===== config.mk =====
export PLATFORM = ihp-sg13g2
export DESIGN_NAME = sseg_scan_driver_flat
export DESIGN_NICKNAME = d
export VERILOG_FILES = /design/src/rtl/sseg_scan_driver_if.sv /design/src/rtl/sseg_scan_driver.sv /design/src/flat_wrapper.sv
export SDC_FILE = /design/constraint.sdc
export NUM_CORES = 1
export LEC_CHECK = 0
export ABC_AREA = 1
export ABC_CLOCK_PERIOD_IN_PS = 1400
export BUFFER_PORTS_ARGS = -buffer_cell sg13g2_buf_2
export CORE_MARGIN = 24
export CORE_UTILIZATION = 59
export DETAILED_ROUTE_END_ITERATION = 16
export HOLD_SLACK_MARGIN = 0.05
export PLACE_DENSITY = 0.86
export SYNTH_ARGS = -nofsm -noshare
export SYNTH_HDL_FRONTEND = slang
export SYNTH_SLANG_ARGS = --single-unit

===== constraint.sdc =====
create_clock -name clk -period 1.4 [get_ports clk]
set_clock_uncertainty 0.2 [all_clocks]
set_input_delay 0.21 -clock clk [delete_from_list [all_inputs] [get_ports clk]]
set_output_delay 0.21 -clock clk [all_outputs]
set_load 0.01 [all_outputs]

===== src/rtl/sseg_scan_driver_if.sv =====
`default_nettype none
// ============================================================================
// Module      : sseg_scan_driver_if
// Description : Load handshake between a value producer and the
//               seven-segment scan driver.
//               data  : 14-bit binary value to display (0..9999 is legal)
//               valid : one-cycle load strobe, honoured only while busy = 0
//               busy  : binary-to-BCD conversion in progress
// Revision    : 1.0 - initial release
// ============================================================================
interface sseg_scan_driver_if;
    logic [13:0] data;
    logic        valid;
    logic        busy;

    // Producer side: drives the value and strobe, watches busy.
    modport master (
        output data,
        output valid,
        input  busy
    );

    // Driver side: consumes the value and strobe, reports busy.
    modport slave (
        input  data,
        input  valid,
        output busy
    );
endinterface
`default_nettype wire


===== src/rtl/sseg_scan_driver.sv =====
`default_nettype none
// ============================================================================
// Module      : sseg_scan_driver
// Description : Four-digit seven-segment driver for the Basys3 display.
//               A slow divided clock (sclk), sampled as data in the clk
//               domain, paces the digit scan. A 14-bit binary value loaded
//               through a valid/busy handshake is converted to BCD by a
//               sequential double-dabble engine (14 shift cycles + 1 load
//               cycle). Values above 9999 show dashes on all digits.
// Ports       : clk  - system clock, the only clock
//               rst  - synchronous active-high reset
//               sclk - divided clock; each rising edge advances the scan
//               bus  - load handshake (data / valid / busy), slave side
//               an   - digit anodes, active-low, an[0] = rightmost digit
//               seg  - cathodes, active-low, seg[6:0] = g,f,e,d,c,b,a
// Parameters  : BLANK_LZ - 1 blanks leading-zero digits (digit 0 always lit)
// Revision    : 1.0 - initial release
// ============================================================================
module sseg_scan_driver #(
    parameter bit BLANK_LZ = 1'b1
) (
    input  wire logic              clk,
    input  wire logic              rst,
    input  wire logic              sclk,
    sseg_scan_driver_if.slave      bus,
    output logic [3:0]             an,
    output logic [6:0]             seg
);

    // ------------------------------------------------------------------------
    // Constants
    // ------------------------------------------------------------------------
    localparam logic [3:0]  C_LAST_ITER = 4'd13;      // 14 shift cycles: 0..13
    localparam logic [13:0] C_MAX_VALUE = 14'd9999;
    localparam logic [6:0]  C_SEG_BLANK = 7'b1111111;
    localparam logic [6:0]  C_SEG_DASH  = 7'b0111111;

    // ------------------------------------------------------------------------
    // Conversion FSM encoding
    // ------------------------------------------------------------------------
    typedef enum logic [1:0] {
        S_IDLE  = 2'd0,
        S_SHIFT = 2'd1,
        S_DONE  = 2'd2
    } state_t;

    state_t      state_q,    state_d;

    // ------------------------------------------------------------------------
    // Registered state
    // ------------------------------------------------------------------------
    logic        sclk_q,     sclk_d;
    logic [1:0]  idx_q,      idx_d;
    logic [13:0] bin_q,      bin_d;       // binary shift register
    logic [15:0] bcd_q,      bcd_d;       // BCD accumulator, 4 nibbles
    logic [3:0]  iter_q,     iter_d;      // shift iteration counter
    logic        ovf_pend_q, ovf_pend_d;  // out-of-range flag of captured value
    logic [15:0] disp_q,     disp_d;      // displayed BCD digits
    logic        ovf_q,      ovf_d;       // displayed value is out of range

    // ------------------------------------------------------------------------
    // Combinational helpers
    // ------------------------------------------------------------------------
    logic        rise;
    logic [15:0] bcd_adj;                 // accumulator after the +3 correction
    logic [3:0]  cur_digit;
    logic        cur_blank;

    // Rising edge of the divided clock, seen as a one-cycle pulse.
    assign rise = sclk & ~sclk_q;

    // Double-dabble correction: any nibble of 5 or more gets +3 so that the
    // following left shift carries correctly into the next decimal digit.
    // A nibble never exceeds 9 before correction, so no carry leaves a nibble.
    generate
        for (genvar g = 0; g < 4; g++) begin : g_bcd_adj
            assign bcd_adj[4*g +: 4] = (bcd_q[4*g +: 4] >= 4'd5)
                                       ? (bcd_q[4*g +: 4] + 4'd3)
                                       : bcd_q[4*g +: 4];
        end
    endgenerate

    // ------------------------------------------------------------------------
    // Sequential state
    // ------------------------------------------------------------------------
    always_ff @(posedge clk) begin
        // sclk is tracked through reset so the first cycle afterwards cannot
        // see a false rising edge when sclk is already high.
        sclk_q <= sclk_d;
        if (rst) begin
            state_q    <= S_IDLE;
            idx_q      <= 2'd0;
            bin_q      <= 14'd0;
            bcd_q      <= 16'd0;
            iter_q     <= 4'd0;
            ovf_pend_q <= 1'b0;
            disp_q     <= 16'd0;
            ovf_q      <= 1'b0;
        end else begin
            state_q    <= state_d;
            idx_q      <= idx_d;
            bin_q      <= bin_d;
            bcd_q      <= bcd_d;
            iter_q     <= iter_d;
            ovf_pend_q <= ovf_pend_d;
            disp_q     <= disp_d;
            ovf_q      <= ovf_d;
        end
    end

    // ------------------------------------------------------------------------
    // Scan index: one step per sclk rising edge, wraps naturally at 2 bits.
    // ------------------------------------------------------------------------
    always_comb begin
        sclk_d = sclk;
        idx_d  = idx_q;
        if (rise) begin
            idx_d = idx_q + 2'd1;
        end
    end

    // ------------------------------------------------------------------------
    // Conversion FSM: next state and datapath
    // ------------------------------------------------------------------------
    always_comb begin
        state_d    = state_q;
        bin_d      = bin_q;
        bcd_d      = bcd_q;
        iter_d     = iter_q;
        ovf_pend_d = ovf_pend_q;
        disp_d     = disp_q;
        ovf_d      = ovf_q;
        bus.busy   = 1'b0;

        case (state_q)
            S_IDLE: begin
                if (bus.valid) begin
                    bin_d      = bus.data;
                    bcd_d      = 16'd0;
                    iter_d     = 4'd0;
                    // The range decision is taken at capture time because the
                    // binary register is consumed by the shifting.
                    ovf_pend_d = (bus.data > C_MAX_VALUE);
                    state_d    = S_SHIFT;
                end
            end

            S_SHIFT: begin
                bus.busy = 1'b1;
                // {BCD, bin} shifted left by one after correction.
                bcd_d    = {bcd_adj[14:0], bin_q[13]};
                bin_d    = {bin_q[12:0], 1'b0};
                if (iter_q == C_LAST_ITER) begin
                    state_d = S_DONE;
                end else begin
                    iter_d  = iter_q + 4'd1;
                end
            end

            S_DONE: begin
                bus.busy = 1'b1;
                disp_d   = bcd_q;
                ovf_d    = ovf_pend_q;
                state_d  = S_IDLE;
            end

            default: begin
                state_d = S_IDLE;
            end
        endcase
    end

    // ------------------------------------------------------------------------
    // Digit selection and leading-zero detection for the active digit.
    // A digit k >= 1 is a leading zero when it and every higher digit are 0.
    // ------------------------------------------------------------------------
    always_comb begin
        cur_digit = 4'd0;
        cur_blank = 1'b0;
        case (idx_q)
            2'd0: begin
                cur_digit = disp_q[3:0];
                cur_blank = 1'b0;
            end
            2'd1: begin
                cur_digit = disp_q[7:4];
                cur_blank = (disp_q[15:4] == 12'd0);
            end
            2'd2: begin
                cur_digit = disp_q[11:8];
                cur_blank = (disp_q[15:8] == 8'd0);
            end
            default: begin
                cur_digit = disp_q[15:12];
                cur_blank = (disp_q[15:12] == 4'd0);
            end
        endcase
    end

    // ------------------------------------------------------------------------
    // Outputs: decoded purely from registered state.
    // ------------------------------------------------------------------------
    assign an = ~(4'b0001 << idx_q);

    always_comb begin
        seg = C_SEG_BLANK;
        if (ovf_q) begin
            seg = C_SEG_DASH;
        end else if (BLANK_LZ && cur_blank) begin
            seg = C_SEG_BLANK;
        end else begin
            case (cur_digit)
                4'd0:    seg = 7'b1000000;
                4'd1:    seg = 7'b1111001;
                4'd2:    seg = 7'b0100100;
                4'd3:    seg = 7'b0110000;
                4'd4:    seg = 7'b0011001;
                4'd5:    seg = 7'b0010010;
                4'd6:    seg = 7'b0000010;
                4'd7:    seg = 7'b1111000;
                4'd8:    seg = 7'b0000000;
                4'd9:    seg = 7'b0010000;
                default: seg = C_SEG_BLANK;
            endcase
        end
    end

endmodule
`default_nettype wire


===== src/flat_wrapper.sv =====
// flat-port wrapper written by rule: the top's interface ports become plain ports
module sseg_scan_driver_flat 
#(
    parameter bit BLANK_LZ = 1'b1
)
  (clk, rst, sclk, an, seg, bus_data, bus_valid, bus_busy);
  sseg_scan_driver_if bus_i ();
  input  wire logic clk;
  input  wire logic rst;
  input  wire logic sclk;
  output logic [3:0] an;
  output logic [6:0] seg;
  input wire logic [$bits(bus_i.data)-1:0] bus_data;
  input wire logic [$bits(bus_i.valid)-1:0] bus_valid;
  output wire logic [$bits(bus_i.busy)-1:0] bus_busy;
  assign bus_i.data = bus_data;
  assign bus_i.valid = bus_valid;
  assign bus_busy = bus_i.busy;
  sseg_scan_driver #(.BLANK_LZ(BLANK_LZ)) u_core (.clk(clk), .rst(rst), .sclk(sclk), .bus(bus_i), .an(an), .seg(seg));
endmodule

Yosys cells after proc, flatten, opt, wreduce, memory -nomap -nowiden
Memories as Yosys holds them, arrays and structs flattened.
Cells that the tools add are included.
Widths: inputs -> output; s select.
{"block": "op_classes", "mux": 19, "order_cmp": 5, "bitwise": 3, "div_mod_pow": 0, "shifts": 1, "eq_ne": 8, "add_sub_neg": 6, "mul": 0, "reduce_logical": 11}
{"cell": "$pmux 16 s2", "n": 1}
{"cell": "$pmux 14 s2", "n": 1}
{"cell": "$mux 4", "n": 5}
{"cell": "$ge 4x3->1 const B", "n": 4}
{"cell": "$mux 16", "n": 1}
{"cell": "$gt 14x14->1 const B", "n": 1}
{"cell": "$mux 14", "n": 1}
{"cell": "$mux 7", "n": 2}
{"cell": "$add 4x2->4 const B", "n": 3}
{"cell": "$logic_not 12->1", "n": 1}
{"cell": "$pmux 4 s3", "n": 1}
{"cell": "$logic_not 8->1", "n": 1}
{"cell": "$pmux 4 s2", "n": 1}
{"cell": "$reduce_and 2->1", "n": 3}
{"cell": "$add 4x1->4 const B", "n": 1}
{"cell": "$eq 2x1->1 const B", "n": 2}
{"cell": "$eq 2x2->1 const B", "n": 2}
{"cell": "$eq 4x4->1 const B", "n": 1}
{"cell": "$logic_not 2->1", "n": 2}
{"cell": "$logic_not 4->1", "n": 1}
{"cell": "$mux 2", "n": 2}
{"cell": "$ne 2x2->1 const B", "n": 2}
{"cell": "$not 4->4", "n": 1}
{"cell": "$pmux 2 s2", "n": 1}
{"cell": "other kinds (12)", "n": 12}
{"block": "word_totals", "mem_bits_ro": 112, "wordCells": 63, "latchBits": 0, "ramBits": 0, "output_inout_bits": 12, "inputBits": 18, "ff_bits": 57, "memories": 1}
{"memory": "(name not given)", "depth": 16, "width": 7, "read_ports": 1, "rd_ports_with_merged_regs": 0, "wr": 0, "line": "sseg_scan_driver.sv:212", "text": "case (cur_digit)"}

Depth between registers and ports, before layout
Gate-level depths: netlist of run 1.
An unclocked memory read counts as a cell.
{"block": "depth", "ltp_word": 5, "depth_mapped": 9, "depth_no_buf": 9}

Least setup slack after synthesis of run 1
No wires, ideal clock.
{"block": "synth_path", "kind": "register to output", "from": "reg u_core.idx_q[1]", "to": "out seg[3]", "t_arrival_ns": 0.820, "slack_ns": 0.170, "required_ns": 0.990, "path_stages_with_launch": 10, "path_buffers": 1, "cell_sequence": "dfrbpq_1 -> buf_8 -> nand2_2 -> nor2b_1 -> nor2_2 -> nand2_2 -> nor2_2 -> nor2_1 -> nor2_2 -> nand3_1"}
{"block": "synth_via", "elab_chain_len": 5, "elab_cells_between_ends": 8, "classes_between": "eq/ne (2); mux (4); reduce/logical (1); memory (1)"}
{"element": "start, declared", "line": "sseg_scan_driver.sv:53", "text": "logic [1:0] idx_q, idx_d;"}
{"element": "start signal, assigned", "line": "sseg_scan_driver.sv:101", "text": "idx_q <= idx_d;"}
{"element": "$eq 2x2->1 (tied with other cells)", "line": "sseg_scan_driver.sv:180", "text": "case (idx_q)"}
{"element": "$pmux 4 s3", "line": "sseg_scan_driver.sv:180"}
{"element": "$mem_v2 16x7"}
{"element": "$mux 7 *", "line": "sseg_scan_driver.sv:209", "text": "end else if (BLANK_LZ && cur_blank) begin"}
{"element": "$mux 7 *", "line": "sseg_scan_driver.sv:207", "text": "if (ovf_q) begin"}
{"element": "end, declared", "line": "flat_wrapper.sv:12", "text": "output logic [6:0] seg;"}
Mark *: on every way between the ends. The rest lies on a longest branch, timed or not.

Final worst setup path of run 1
{"block": "layout_path", "from": "reg u_core.idx_q[0]", "to": "out seg[3]"}
Same word-level chain as after synthesis.

==> results of run 1 <==
-- per-layer routing --
metal | vias to the layer above | track usage [%]
Metal5 | - | 0
Metal2 | 1404 | 22.4
Metal1 | 1603 | -
Metal4 | 2 | 0.406
Metal3 | 170 | 10.8
-- worst paths after layout --
path / slack, ns / end / cells past startpoint / startpoint
worst min register to register: 0.1 / u_core.bcd_q[14] / 2 / u_core.bcd_q[14]
worst min-delay path: 0.1 / u_core.bcd_q[14] / 2 / u_core.bcd_q[14]
worst max-delay path: -0.42 / seg[3] / 10 / u_core.idx_q[0]
worst max register to register: 0.06 / u_core.disp_q[3] / 6 / u_core.state_q[1]
-- cell usage after synthesis (all sizes together) --
library cell,number
nand3,26
nand2,59
o21ai,64
and2,1
inv,53
nand4,1
nor2,60
tiehi,1
a22oi,4
a21oi,38
nand2b,7
nor3,4
dfrbpq,57
buf,14
a21o,4
nor2b,9
-- registers in the layout (all words and copies together) (netlist names) --
| register | count |
|---|---|
| u_core.bin_q | 14 |
| u_core.state_q | 2 |
| u_core.idx_q | 2 |
| u_core.ovf_pend_q | 1 |
| u_core.ovf_q | 1 |
| u_core.bcd_q | 16 |
| u_core.iter_q | 4 |
| u_core.disp_q | 16 |
| u_core.sclk_q | 1 |
-- metrics by stage --
step	TNS [ns]	power, mW	hold WS (ns)	cells
finish	-2.65	3.95	0.0988	558
global route	-3.21	4.09	0.110	558
floorplan	0	2.46	0.0422	458
global placement	0	2.53	0.0820	508
CTS	-2.15	3.95	0.0974	560
detailed placement	-0.0335	2.54	0.0875	508
-- timing repair --
item | CTS | global route
hold endpoints to repair | 26 | 0
gates resized for setup | 13 | 9
pin swaps | 11 | 6
hold buffers | 20 | 0
setup endpoints to repair | 8 | 13
setup buffers | 8 | 2
-- cells by family (layout without fill, tap and decap cells) --
logic type             count (synthesis)  in the layout  synth area share (%)
buffers and inverters                 67            167                  7.98
AO/OA/AOI/OAI                        110            110                  18.2
other                                  1             57                 0.128
AND/OR/NAND/NOR                      167            167                  24.3
flip-flops                            57             57                  49.3
-- critical path: stages (launching register included) --
cell	delay [ns]
sg13g2_dfrbpq_2	0.23
sg13g2_buf_8	0.10
sg13g2_nor2_2	0.10
sg13g2_nor2_2	0.06
sg13g2_nand2b_1	0.07
sg13g2_nand2_2	0.09
sg13g2_nor2_2	0.09
sg13g2_nor2_2	0.05
sg13g2_nor2_2	0.10
sg13g2_nand3_1	0.09
sg13g2_buf_2	0.10
-- layout make-up --
cell class | count | area, µm² | area share (%)
Sequential cell | 57 | 2800 | 38.1
Multi-Input combinational cell | 277 | 2450 | 33.3
Timing Repair Buffer | 90 | 953 | 13.0
Tie cell | 57 | 414 | 5.63
Clock buffer | 17 | 392 | 5.34
Inverter | 53 | 301 | 4.10
Clock inverter | 7 | 38.1 | 0.519
-- power by group --
group	switching, mW	internal, mW
registers	0.0159	2.26
logic	0.181	0.126
clock network	0.492	0.875
-- placed cells by master (no fill, tap or decap), drive strengths merged --
cell | synthesis | routed
and2 | 1 | 1
buf | 14 | 89
inv | 53 | 60
tiehi | 1 | 57
nor2b | 9 | 9
nand3 | 26 | 26
a21o | 4 | 4
a21oi | 38 | 38
o21ai | 64 | 64
nand2b | 7 | 7
a22oi | 4 | 4
nor3 | 4 | 4
dlygate4sd3 | 0 | 18
nor2 | 60 | 60
nand4 | 1 | 1
nand2 | 59 | 59
dfrbpq | 57 | 57
==> flow_summary.html, run 1 <==
<table>
<tr><th>Metric</th><th>Value</th></tr>
<tr><th colspan="2">Worst setup path</th></tr>
<tr><td>Category of the worst setup path launch point</td><td>flip-flop</td></tr>
<tr><td>CP endpoint kind</td><td>output pin</td></tr>
<tr><td>Top fanout value on the critical path</td><td>6</td></tr>
<tr><td>Category of the most critical setup path</td><td>flip-flop to output pin</td></tr>
<tr><td>Required time at the endpoint of the critical path</td><td>approximately 0.99 ns</td></tr>
<tr><td>Arrival time reported for the critical path endpoint</td><td>1.41 ns</td></tr>
<tr><th colspan="2">Drt</th></tr>
<tr><td>Vias</td><td>3179</td></tr>
<tr><td>Total Metal3 wirelength after detailed routing</td><td>4.57 mm</td></tr>
<tr><td>Final antenna-violating net count</td><td>0</td></tr>
<tr><td>Iteration-0 DRC count of the detailed router</td><td>314</td></tr>
<tr><td>Total wire length after detailed routing</td><td>11.8 mm</td></tr>
<tr><td>Number of remaining DRC errors</td><td>0</td></tr>
<tr><td>Routed wire per std cell</td><td>approximately 21 µm</td></tr>
<tr><td>Wire length the detailed router placed on Metal2</td><td>between 6 and 7 mm</td></tr>
<tr><td>DR WL Metal4</td><td>approximately 940 µm</td></tr>
<tr><td>First-pass iteration count of the detailed router</td><td>4</td></tr>
<tr><td>Highest metal layer with signal wires</td><td>Metal5</td></tr>
<tr><td>Routed vias/inst</td><td>about 5.7</td></tr>
<tr><th colspan="2">Timing</th></tr>
<tr><td>Fin worst setup slack</td><td>-0.421 ns</td></tr>
<tr><td>Max-slew violation total from the final report</td><td>0</td></tr>
<tr><td>Unrepaired setup endpoints after global routing</td><td>yes</td></tr>
<tr><td>Worst slew margin</td><td>91.6%</td></tr>
<tr><td>Worst-margin pin slew</td><td>~0.21 ns</td></tr>
<tr><td>Final Setup Violations</td><td>7</td></tr>
<tr><td>Min Tclk post-route</td><td>1.82 ns</td></tr>
<tr><td>Hold violation count in the final report</td><td>0</td></tr>
<tr><td>Period utilisation layout</td><td>130%</td></tr>
<tr><td>Max-fanout violation count</td><td>1</td></tr>
<tr><td>Maximum clock frequency</td><td>about 550 MHz</td></tr>
<tr><th colspan="2">Yosys</th></tr>
<tr><td>Mapped Cells</td><td>402</td></tr>
<tr><td>Average cell area after synthesis</td><td>14.1 µm²</td></tr>
<tr><td>Distinct cell type count after synthesis</td><td>25</td></tr>
<tr><td>Part of the Yosys area used for sequential elements</td><td>49.3%</td></tr>
<tr><td>Netlist Area Pre-Place</td><td>5660 µm²</td></tr>
<tr><td>Portion of synthesized cell area occupied by the leading cell type</td><td>49.3%</td></tr>
<tr><td>Largest cells by area after synthesis</td><td>sg13g2_dfrbpq_1 49%, sg13g2_o21ai_1 10%, sg13g2_nand2_1 6.8%, sg13g2_nor2_1 6.2%, sg13g2_a21oi_1 5.8%</td></tr>
<tr><td>Largest area contributor in the synthesized netlist</td><td>sg13g2_dfrbpq_1</td></tr>
<tr><td>Number of synthesized register bits</td><td>57</td></tr>
<tr><td>Synth warnings</td><td>1</td></tr>
<tr><th colspan="2">Status</th></tr>
<tr><td>Violations in the final reports</td><td>max-fanout violations, negative setup slack</td></tr>
<tr><td>Run status</td><td>complete, but fails checks</td></tr>
<tr><th colspan="2">Global routing</th></tr>
<tr><td>Wire length of the first global-routing pass</td><td>19.4 mm</td></tr>
<tr><td>Grt ovf</td><td>0</td></tr>
<tr><td>Pin count of the biggest net entering global routing</td><td>17</td></tr>
<tr><td>Number of antenna violations at the first check in global routing</td><td>0</td></tr>
<tr><td>Via count of the first global-routing pass</td><td>a little over 3000</td></tr>
<tr><td>Global-route usage over all layers</td><td>8.05%</td></tr>
<tr><th colspan="2">Pwr</th></tr>
<tr><td>Peak supply drop</td><td>0.00320 V</td></tr>
<tr><td>Lkg Pwr</td><td>~170 nW</td></tr>
<tr><td>Power per standard cell area</td><td>538 nW/µm²</td></tr>
<tr><th colspan="2">Finish</th></tr>
<tr><td>Final-layout fill cell count</td><td>361</td></tr>
<tr><td>P&amp;R area growth vs syn</td><td>29.8%</td></tr>
<tr><td>Finished Core Util</td><td>79.4%</td></tr>
<tr><td>Fraction of final layout cells sized beyond drive strength 1</td><td>17.2%</td></tr>
<tr><td>Finished layout cell area</td><td>7340 µm²</td></tr>
<tr><td>Antenna cells</td><td>0</td></tr>
<tr><td>Total number of nets in the final design</td><td>571</td></tr>
<tr><th colspan="2">CTS</th></tr>
<tr><td>Register clock-pin slew on the reported worst setup and hold paths</td><td>0.03 ns</td></tr>
<tr><td>Clock latency on the worst-skew pair</td><td>0.33 ns</td></tr>
<tr><td>Clock tree from TritonCTS</td><td>built</td></tr>
<tr><td>Number of clock buffers inserted by TritonCTS</td><td>17</td></tr>
<tr><td>Buffers from clock root to sink, at most</td><td>2</td></tr>
<tr><td>Clock tree root driver cell</td><td>sg13g2_buf_4</td></tr>
<tr><td>Count of clock tree sinks</td><td>57</td></tr>
<tr><td>Count of H-tree levels built during CTS</td><td>4</td></tr>
<tr><th colspan="2">Floorplan</th></tr>
<tr><td>Tap cell instance count</td><td>0</td></tr>
<tr><td>Total Die Area</td><td>21300 µm²</td></tr>
<tr><td>Effective utilization at floorplan</td><td>61.2%</td></tr>
<tr><td>I/O Pins</td><td>30</td></tr>
<tr><td>Placeable core area</td><td>9250 µm²</td></tr>
<tr><td>Die H</td><td>about 150 µm</td></tr>
<tr><td>Num rows</td><td>25</td></tr>
<tr><td>DIE WIDTH</td><td>146 µm</td></tr>
<tr><th colspan="2">Placed design</th></tr>
<tr><td>HPWL Detailed</td><td>7.76 mm</td></tr>
<tr><td>Pre-CTS worst setup slack</td><td>-0.0181 ns</td></tr>
<tr><td>GP Congestion</td><td>0.494</td></tr>
<tr><td>Port Buffer Count</td><td>29</td></tr>
<tr><td>Placed cell areas</td><td>6460 µm²</td></tr>
<tr><th colspan="2">Flow run</th></tr>
<tr><td>Number of maximum-capacitance constraint violations</td><td>0</td></tr>
<tr><th colspan="2">Worst hold path</th></tr>
<tr><td>Hold WC Path Type</td><td>flip-flop to flip-flop</td></tr>
</table>
Power figures use the tool's default switching activity.
==> run 2: changes to the inputs <==
Settings changed: ABC_CLOCK_PERIOD_IN_PS 1400 to 2350, CORE_UTILIZATION 59 to 64, PLACE_DENSITY 0.86 to 0.93.
Clock period 1.4 ns to 2.35 ns, I/O delays scaled along.
==> run 2 against run 1 <==
- the flow finishes with violations (max-fanout violations)
- non-clock buffer count fell by 37
- global-route usage increased by 0.096 points
- sequential share of layout area increased by 2.9 points
- worst hold slack worse by 0.00080 ns
- register-to-register slack better by 0.80 ns
- core utilization is 0.88 points higher
- routed wire length fell by 5.6%
- critical path depth stayed put
- count of clock-buffer cells in the layout unchanged
- final area is 7.2% lower
- sequential power fell by 40%
- flip-flop and latch count did not move
- critical path type unchanged
==> flow_summary.html, run 2 (synthesized netlist as in run 1, its figures left out) <==
<table>
<tr><th>Metric</th><th>Value</th></tr>
<tr><th colspan="2">Status</th></tr>
<tr><td>Run status</td><td>complete, but fails checks</td></tr>
<tr><td>Violations in the final reports</td><td>max-fanout violations</td></tr>
<tr><th colspan="2">Placed design</th></tr>
<tr><td>Placed cell areas</td><td>between 6000 and 7000 µm²</td></tr>
<tr><td>Port Buffer Count</td><td>29</td></tr>
<tr><td>GP Congestion</td><td>a little over 0.5</td></tr>
<tr><td>HPWL Detailed</td><td>7.82 mm</td></tr>
<tr><th colspan="2">Floorplan</th></tr>
<tr><td>Die H</td><td>approximately 140 µm</td></tr>
<tr><td>DIE WIDTH</td><td>142 µm</td></tr>
<tr><td>Placeable core area</td><td>8490 µm²</td></tr>
<tr><td>Num rows</td><td>24</td></tr>
<tr><td>I/O Pins</td><td>30</td></tr>
<tr><td>Total Die Area</td><td>between 20000 and 25000 µm²</td></tr>
<tr><td>Tap cell instance count</td><td>0</td></tr>
<tr><td>Effective utilization at floorplan</td><td>66.6%</td></tr>
<tr><th colspan="2">Timing</th></tr>
<tr><td>Total Negative Setup Slacks</td><td>0 ns</td></tr>
<tr><td>Maximum clock frequency</td><td>482 MHz</td></tr>
<tr><td>Max-fanout violation count</td><td>1</td></tr>
<tr><td>Hold violation count in the final report</td><td>0</td></tr>
<tr><td>Final Setup Violations</td><td>0</td></tr>
<tr><td>Worst slew margin</td><td>88.1%</td></tr>
<tr><td>Max-slew violation total from the final report</td><td>0</td></tr>
<tr><td>Worst-margin pin slew</td><td>0.298 ns</td></tr>
<tr><td>Unrepaired setup endpoints after global routing</td><td>no</td></tr>
<tr><td>Period utilisation layout</td><td>88.4%</td></tr>
<tr><td>WHS</td><td>0.0980 ns</td></tr>
<tr><td>Min Tclk post-route</td><td>approximately 2.1 ns</td></tr>
<tr><th colspan="2">CTS</th></tr>
<tr><td>Clock latency on the worst-skew pair</td><td>~0.33 ns</td></tr>
<tr><td>Count of clock tree sinks</td><td>57</td></tr>
<tr><td>Buffers from clock root to sink, at most</td><td>2</td></tr>
<tr><td>Count of H-tree levels built during CTS</td><td>4</td></tr>
<tr><td>Number of clock buffers inserted by TritonCTS</td><td>17</td></tr>
<tr><td>Post-cts resize count</td><td>0</td></tr>
<tr><td>Clock tree root driver cell</td><td>sg13g2_buf_4</td></tr>
<tr><td>Register clock-pin slew on the reported worst setup and hold paths</td><td>approximately 0.03 ns</td></tr>
<tr><td>Clock tree from TritonCTS</td><td>built</td></tr>
<tr><td>Number of setup buffers added after CTS</td><td>0</td></tr>
<tr><td>Number of buffers added to fix hold violations after cts</td><td>4</td></tr>
<tr><th colspan="2">Global routing</th></tr>
<tr><td>Wire length of the first global-routing pass</td><td>approximately 18 mm</td></tr>
<tr><td>Pin count of the biggest net entering global routing</td><td>17</td></tr>
<tr><td>Global-route usage over all layers</td><td>8.14%</td></tr>
<tr><td>Via count of the first global-routing pass</td><td>2961</td></tr>
<tr><td>Grt ovf</td><td>0</td></tr>
<tr><td>Number of antenna violations at the first check in global routing</td><td>0</td></tr>
<tr><th colspan="2">Worst setup path</th></tr>
<tr><td>Startpoint of the worst setup timing path</td><td>u_core.idx_q[0]</td></tr>
<tr><td>Buffers and inverters on the worst path</td><td>3</td></tr>
<tr><td>Critical path depth</td><td>10</td></tr>
<tr><td>Required time at the endpoint of the critical path</td><td>~1.8 ns</td></tr>
<tr><td>Slowest stage cell, crit path</td><td>sg13g2_dfrbpq_1</td></tr>
<tr><td>Worst reg-to-reg path cell count</td><td>5</td></tr>
<tr><td>R2R Setup Slk</td><td>between 0.8 and 0.9 ns</td></tr>
<tr><td>Category of the worst setup path launch point</td><td>flip-flop</td></tr>
<tr><td>Top fanout value on the critical path</td><td>8</td></tr>
<tr><td>Worst-path cell chain</td><td>buf_1 -&gt; inv_2 -&gt; nor2_2 -&gt; nand2b_1 -&gt; nand2_2 -&gt; nor2_2 -&gt; nor2_1 -&gt; nor2_2 -&gt; nand3_1 -&gt; buf_2</td></tr>
<tr><td>Arrival time reported for the critical path endpoint</td><td>1.52 ns</td></tr>
<tr><td>Launch instance of the worst register-to-register path</td><td>u_core.state_q[1]</td></tr>
<tr><td>Endpoint of the lowest-slack register-to-register path</td><td>u_core.disp_q[15]</td></tr>
<tr><td>Critical path's largest stage delay</td><td>0.23 ns</td></tr>
<tr><td>CP endpoint kind</td><td>output pin</td></tr>
<tr><td>Top delay family on crit path</td><td>simple AND/OR/NAND/NOR gates</td></tr>
<tr><td>Category of the most critical setup path</td><td>flip-flop to output pin</td></tr>
<tr><td>Crit path to</td><td>seg[3]</td></tr>
<tr><td>Most numerous cell on the critical path</td><td>sg13g2_nor2_2</td></tr>
<tr><th colspan="2">Pwr</th></tr>
<tr><td>Lkg Pwr</td><td>149 nW</td></tr>
<tr><td>Overall power after layout</td><td>2.32 mW</td></tr>
<tr><td>Power per standard cell area</td><td>340 nW/µm²</td></tr>
<tr><td>Peak supply drop</td><td>a little under 0.01 V</td></tr>
<tr><th colspan="2">Drt</th></tr>
<tr><td>Iteration-0 DRC count of the detailed router</td><td>318</td></tr>
<tr><td>Vias</td><td>3027</td></tr>
<tr><td>Final antenna-violating net count</td><td>0</td></tr>
<tr><td>Routed vias/inst</td><td>5.81</td></tr>
<tr><td>Total wire length after detailed routing</td><td>11.2 mm</td></tr>
<tr><td>Routed wire per std cell</td><td>~21 µm</td></tr>
<tr><td>First-pass iteration count of the detailed router</td><td>4</td></tr>
<tr><td>Number of remaining DRC errors</td><td>0</td></tr>
<tr><th colspan="2">Finish</th></tr>
<tr><td>Commonest cells after routing, fill and taps aside</td><td>64 x sg13g2_o21ai_1, 57 x sg13g2_dfrbpq_1, 57 x sg13g2_tiehi</td></tr>
<tr><td>Fraction of final layout cells sized beyond drive strength 1</td><td>about 14%</td></tr>
<tr><td>Finished layout cell area</td><td>6810 µm²</td></tr>
<tr><td>Most common cell after layout, fill and taps aside</td><td>sg13g2_o21ai_1</td></tr>
<tr><td>Registers with the most flip-flops</td><td>u_core.bcd_q: 16 flops, u_core.disp_q: 16 flops, u_core.bin_q: 14 flops</td></tr>
<tr><td>Antenna cells</td><td>0</td></tr>
<tr><td>Finished Core Util</td><td>80.3%</td></tr>
<tr><td>Total number of nets in the final design</td><td>534</td></tr>
<tr><td>P&amp;R area growth vs syn</td><td>20.4%</td></tr>
<tr><th colspan="2">Flow run</th></tr>
<tr><td>Number of maximum-capacitance constraint violations</td><td>0</td></tr>
<tr><th colspan="2">Worst hold path</th></tr>
<tr><td>Hold WC Path Type</td><td>input pin to flip-flop</td></tr>
</table>
run 2: changes by cell type in the layout (fill, tap and decap cells not counted), sizes merged:
cell,delta
dlygate4sd3,-14
buf,-23
run 2: worst min-delay path by stage:
stage | from | to | depth (start not counted)
after global placement | u_core.iter_q[2] | u_core.iter_q[2] | 2
after floorplan | u_core.bcd_q[14] | u_core.bcd_q[14] | 2
after detailed placement | u_core.ovf_pend_q | u_core.ovf_q | 2
final | bus_data[8] | u_core.bin_q[8] | 5
after CTS | bus_data[8] | u_core.bin_q[8] | 5
after global routing | bus_data[1] | u_core.bin_q[1] | 5
run 2: metrics by stage:
step,setup slack [ns],instances
3_5_place_dp,0.636,493
2_1_floorplan,0.977,458
5_1_grt,0.0927,521
6_report,0.273,521
4_1_cts,0.278,521
3_3_place_gp,0.699,493
run 2: layer usage:
| layer | part of all wire [%] | GRT usage (%) | wire length, µm | up-vias |
|---|---|---|---|---|
| Metal5 | 0.41 | 0 | 46 | - |
| Metal4 | 9.1 | 1.03 | 1020 | 5 |
| Metal2 | 54 | 22.8 | 6000 | 1324 |
| Metal3 | 37 | 10.4 | 4100 | 161 |
| Metal1 | - | - | - | 1537 |
run 2: final cells by class:
type / instances / area, µm²
sequential: 57 / 2790
inverter: 53 / 298
multi-input combinational: 277 / 2410
tie: 57 / 414
fill: 324 / 1680
clock inverter: 7 / 38.1
clock buffer: 17 / 392
timing repair buffer: 53 / 474
run 2: power by group:
| part | total [mW] | internal (mW) | switching (mW) |
|---|---|---|---|
| sequential | 1.36 | 1.35 | 0.00820 |
| clock | 0.809 | 0.520 | 0.288 |
| combinational | 0.153 | 0.0519 | 0.101 |
run 2: worst min-delay path: cells and delay by family:
| kind | cells | cell delay, ns |
|---|---|---|
| AO/OA/AOI/OAI | 2 | 0.08 |
| AND/OR/NAND/NOR | 2 | 0.10 |
| buffers and inverters | 1 | 0.06 |
==> run 3: changes to the inputs <==
Settings changed: CORE_MARGIN 24 to unset.
==> run 3 against run 2 <==
- the flow still finishes with violations (max-fanout violations)
- die area shrank 17%
- clock power shrank 0.7%
- flip-flop and latch count is the same
==> flow_summary.html, run 3 (synthesized netlist as in run 1, its figures left out) <==
<table>
<tr><th>Metric</th><th>Value</th></tr>
<tr><th colspan="2">Drt</th></tr>
<tr><td>Total wire length after detailed routing</td><td>10.1 mm</td></tr>
<tr><td>First-pass iteration count of the detailed router</td><td>4</td></tr>
<tr><td>Routed vias/inst</td><td>about 5.7</td></tr>
<tr><td>Iteration-0 DRC count of the detailed router</td><td>between 200 and 250</td></tr>
<tr><td>Number of remaining DRC errors</td><td>0</td></tr>
<tr><td>Routed wire per std cell</td><td>19.3 µm</td></tr>
<tr><td>Vias</td><td>2980</td></tr>
<tr><td>Final antenna-violating net count</td><td>0</td></tr>
<tr><th colspan="2">CTS</th></tr>
<tr><td>Post-cts resize count</td><td>0</td></tr>
<tr><td>Count of H-tree levels built during CTS</td><td>4</td></tr>
<tr><td>Number of clock buffers inserted by TritonCTS</td><td>17</td></tr>
<tr><td>Count of clock tree sinks</td><td>57</td></tr>
<tr><td>Register clock-pin slew on the reported worst setup and hold paths</td><td>~0.03 ns</td></tr>
<tr><td>Buffers from clock root to sink, at most</td><td>2</td></tr>
<tr><td>Clock tree root driver cell</td><td>sg13g2_buf_4</td></tr>
<tr><td>Clock tree from TritonCTS</td><td>built</td></tr>
<tr><td>Clock latency on the worst-skew pair</td><td>roughly 0.32 ns</td></tr>
<tr><th colspan="2">Pwr</th></tr>
<tr><td>Net switching power of the design</td><td>~390 µW</td></tr>
<tr><td>Switching part of the total power</td><td>16.8%</td></tr>
<tr><td>Power per standard cell area</td><td>338 nW/µm²</td></tr>
<tr><td>Lkg Pwr</td><td>roughly 150 nW</td></tr>
<tr><td>Share of total power in the clock network</td><td>a little over a third</td></tr>
<tr><td>Fraction of power consumed by sequential logic</td><td>around 59%</td></tr>
<tr><td>Peak supply drop</td><td>around 0.0025 V</td></tr>
<tr><td>Internal power component</td><td>1.92 mW</td></tr>
<tr><td>Comb pwr share</td><td>6.4%</td></tr>
<tr><th colspan="2">Status</th></tr>
<tr><td>Violations in the final reports</td><td>max-fanout violations</td></tr>
<tr><td>Run status</td><td>complete, but fails checks</td></tr>
<tr><th colspan="2">Worst setup path</th></tr>
<tr><td>Critical path's largest stage delay</td><td>between 0.2 and 0.3 ns</td></tr>
<tr><td>Top delay family on crit path</td><td>simple AND/OR/NAND/NOR gates</td></tr>
<tr><td>Top fanout value on the critical path</td><td>8</td></tr>
<tr><td>Launch instance of the worst register-to-register path</td><td>u_core.state_q[1]</td></tr>
<tr><td>Arrival time reported for the critical path endpoint</td><td>~1.6 ns</td></tr>
<tr><td>Worst-path cell chain</td><td>buf_1 -&gt; inv_2 -&gt; nand2_2 -&gt; nor2b_1 -&gt; nor2_2 -&gt; nand2_2 -&gt; nor2_2 -&gt; nor2_1 -&gt; nor2_2 -&gt; nand3_1 -&gt; buf_2</td></tr>
<tr><td>Category of the most critical setup path</td><td>flip-flop to output pin</td></tr>
<tr><td>CP endpoint kind</td><td>output pin</td></tr>
<tr><td>Category of the worst setup path launch point</td><td>flip-flop</td></tr>
<tr><td>Worst reg-to-reg path cell count</td><td>5</td></tr>
<tr><td>Buffers and inverters on the worst path</td><td>3</td></tr>
<tr><td>Slowest stage cell, crit path</td><td>sg13g2_dfrbpq_1</td></tr>
<tr><td>Most numerous cell on the critical path</td><td>sg13g2_nor2_2</td></tr>
<tr><td>Endpoint of the lowest-slack register-to-register path</td><td>u_core.disp_q[15]</td></tr>
<tr><td>Required time at the endpoint of the critical path</td><td>1.80 ns</td></tr>
<tr><td>R2R Setup Slk</td><td>~0.83 ns</td></tr>
<tr><th colspan="2">Worst hold path</th></tr>
<tr><td>Min-delay src</td><td>bus_data[7]</td></tr>
<tr><td>Hold Path Stages</td><td>5</td></tr>
<tr><td>Hold WC Path Type</td><td>input pin to flip-flop</td></tr>
<tr><td>Hold endpoint</td><td>u_core.bin_q[7]</td></tr>
<tr><th colspan="2">Global routing</th></tr>
<tr><td>Via count of the first global-routing pass</td><td>2886</td></tr>
<tr><td>Global-route usage over all layers</td><td>8.91%</td></tr>
<tr><td>Pin count of the biggest net entering global routing</td><td>17</td></tr>
<tr><td>Grt ovf</td><td>0</td></tr>
<tr><td>Wire length of the first global-routing pass</td><td>16.6 mm</td></tr>
<tr><td>Number of antenna violations at the first check in global routing</td><td>0</td></tr>
<tr><th colspan="2">Timing</th></tr>
<tr><td>Unrepaired setup endpoints after global routing</td><td>no</td></tr>
<tr><td>Worst slew margin</td><td>86.0%</td></tr>
<tr><td>Min Tclk post-route</td><td>roughly 2.1 ns</td></tr>
<tr><td>Hold violation count in the final report</td><td>0</td></tr>
<tr><td>Period utilisation layout</td><td>~90%</td></tr>
<tr><td>Max-fanout violation count</td><td>1</td></tr>
<tr><td>Max-slew violation total from the final report</td><td>0</td></tr>
<tr><td>Final Setup Violations</td><td>0</td></tr>
<tr><td>Maximum clock frequency</td><td>474 MHz</td></tr>
<tr><td>Worst-margin pin slew</td><td>0.350 ns</td></tr>
<tr><td>WHS</td><td>0.0958 ns</td></tr>
<tr><td>Total Negative Setup Slacks</td><td>0 ns</td></tr>
<tr><th colspan="2">Finish</th></tr>
<tr><td>Registers with the most flip-flops</td><td>u_core.bcd_q: 16 flops, u_core.disp_q: 16 flops, u_core.bin_q: 14 flops</td></tr>
<tr><td>Total number of nets in the final design</td><td>about 540</td></tr>
<tr><td>Finished layout cell area</td><td>roughly 6800 µm²</td></tr>
<tr><td>Most common cell after layout, fill and taps aside</td><td>sg13g2_o21ai_1</td></tr>
<tr><td>P&amp;R area growth vs syn</td><td>20.6%</td></tr>
<tr><td>Fraction of final layout cells sized beyond drive strength 1</td><td>14.0%</td></tr>
<tr><td>Final-layout fill cell count</td><td>321</td></tr>
<tr><td>Commonest cells after routing, fill and taps aside</td><td>64 x sg13g2_o21ai_1, 57 x sg13g2_dfrbpq_1, 57 x sg13g2_tiehi</td></tr>
<tr><td>Antenna cells</td><td>0</td></tr>
<tr><th colspan="2">Floorplan</th></tr>
<tr><td>Total Die Area</td><td>16700 µm²</td></tr>
<tr><td>DIE WIDTH</td><td>129 µm</td></tr>
<tr><td>Die H</td><td>129 µm</td></tr>
<tr><td>Tap cell instance count</td><td>0</td></tr>
<tr><td>Placeable core area</td><td>8490 µm²</td></tr>
<tr><td>Effective utilization at floorplan</td><td>66.6%</td></tr>
<tr><td>I/O Pins</td><td>30</td></tr>
<tr><td>Num rows</td><td>24</td></tr>
<tr><th colspan="2">Placed design</th></tr>
<tr><td>Placed cell areas</td><td>6330 µm²</td></tr>
<tr><td>Port Buffer Count</td><td>29</td></tr>
<tr><td>HPWL Detailed</td><td>7.34 mm</td></tr>
<tr><td>GP Congestion</td><td>0.447</td></tr>
<tr><th colspan="2">Flow run</th></tr>
<tr><td>Number of maximum-capacitance constraint violations</td><td>0</td></tr>
</table>
==> run 3: cell count changes in the layout (fill, tap and decap cells not counted), sizes merged <==
cell	change
buf	+1
==> run 3: timing repair <==
action                    4_1_cts  5_1_grt
hold endpoints to repair        5        0
setup buffers                   0        0
hold buffers                    4        0
==> run 3: layer usage <==
layer / part of all wire (%) / vias up / GRT usage [%] / wire length, µm
Metal4: 6.4 / 0 / 0.172 / 643
Metal5: 0 / - / 0 / 0
Metal3: 41 / 141 / 12.7 / 4080
Metal2: 53 / 1308 / 24.1 / 5340
Metal1: - / 1531 / - / -
==> run 3: worst max path at each step <==
stage / startpoint / endpoint / slack, ns / depth (start not counted)
floorplan: u_core.idx_q[1] / seg[3] / 0.98 / 9
global placement: u_core.idx_q[0] / seg[3] / 0.71 / 10
detailed placement: u_core.idx_q[0] / seg[3] / 0.61 / 11
CTS: u_core.idx_q[0] / seg[3] / 0.25 / 11
global route: u_core.idx_q[0] / seg[3] / 0.09 / 11
finish: u_core.idx_q[0] / seg[3] / 0.24 / 11
==> run 3: cell type report <==
cell class | instances | area [µm²] | area share (%)
sequential | 57 | 2790 | 40.9
multi-input combinational | 277 | 2410 | 35.3
timing repair buffer | 54 | 481 | 7.05
tie | 57 | 414 | 6.06
clock buffer | 17 | 392 | 5.74
inverter | 53 | 298 | 4.36
clock inverter | 7 | 38.1 | 0.559
==> run 3: worst reg2reg max path, stage delays in order (launching register included) <==
cell and delay [ns]:
sg13g2_dfrbpq_1 0.23, sg13g2_nor2b_1 0.34, sg13g2_buf_1 0.23, sg13g2_buf_1 0.20, sg13g2_o21ai_1 0.11, sg13g2_a21oi_1 0.07
==> run 3: per-stage QoR <==
stage	worst slack, ns	util (%)	cells	power (mW)
3_3_place_gp	0.707	74.5	494	1.50
5_1_grt	0.0876	80.3	522	2.37
3_5_place_dp	0.615	74.5	494	1.51
6_report	0.242	80.3	522	2.31
2_1_floorplan	0.977	-	458	1.46
4_1_cts	0.253	80.3	522	2.31
==> run 3: power groups by stage <==
stage          registers [mW]  clock network, mW  logic (mW)
2_1_floorplan            1.37                  0      0.0966
3_3_place_gp             1.37                  0       0.134
3_5_place_dp             1.37                  0       0.138
4_1_cts                  1.36              0.810       0.145
5_1_grt                  1.36              0.850       0.166
6_report                 1.36              0.803       0.147
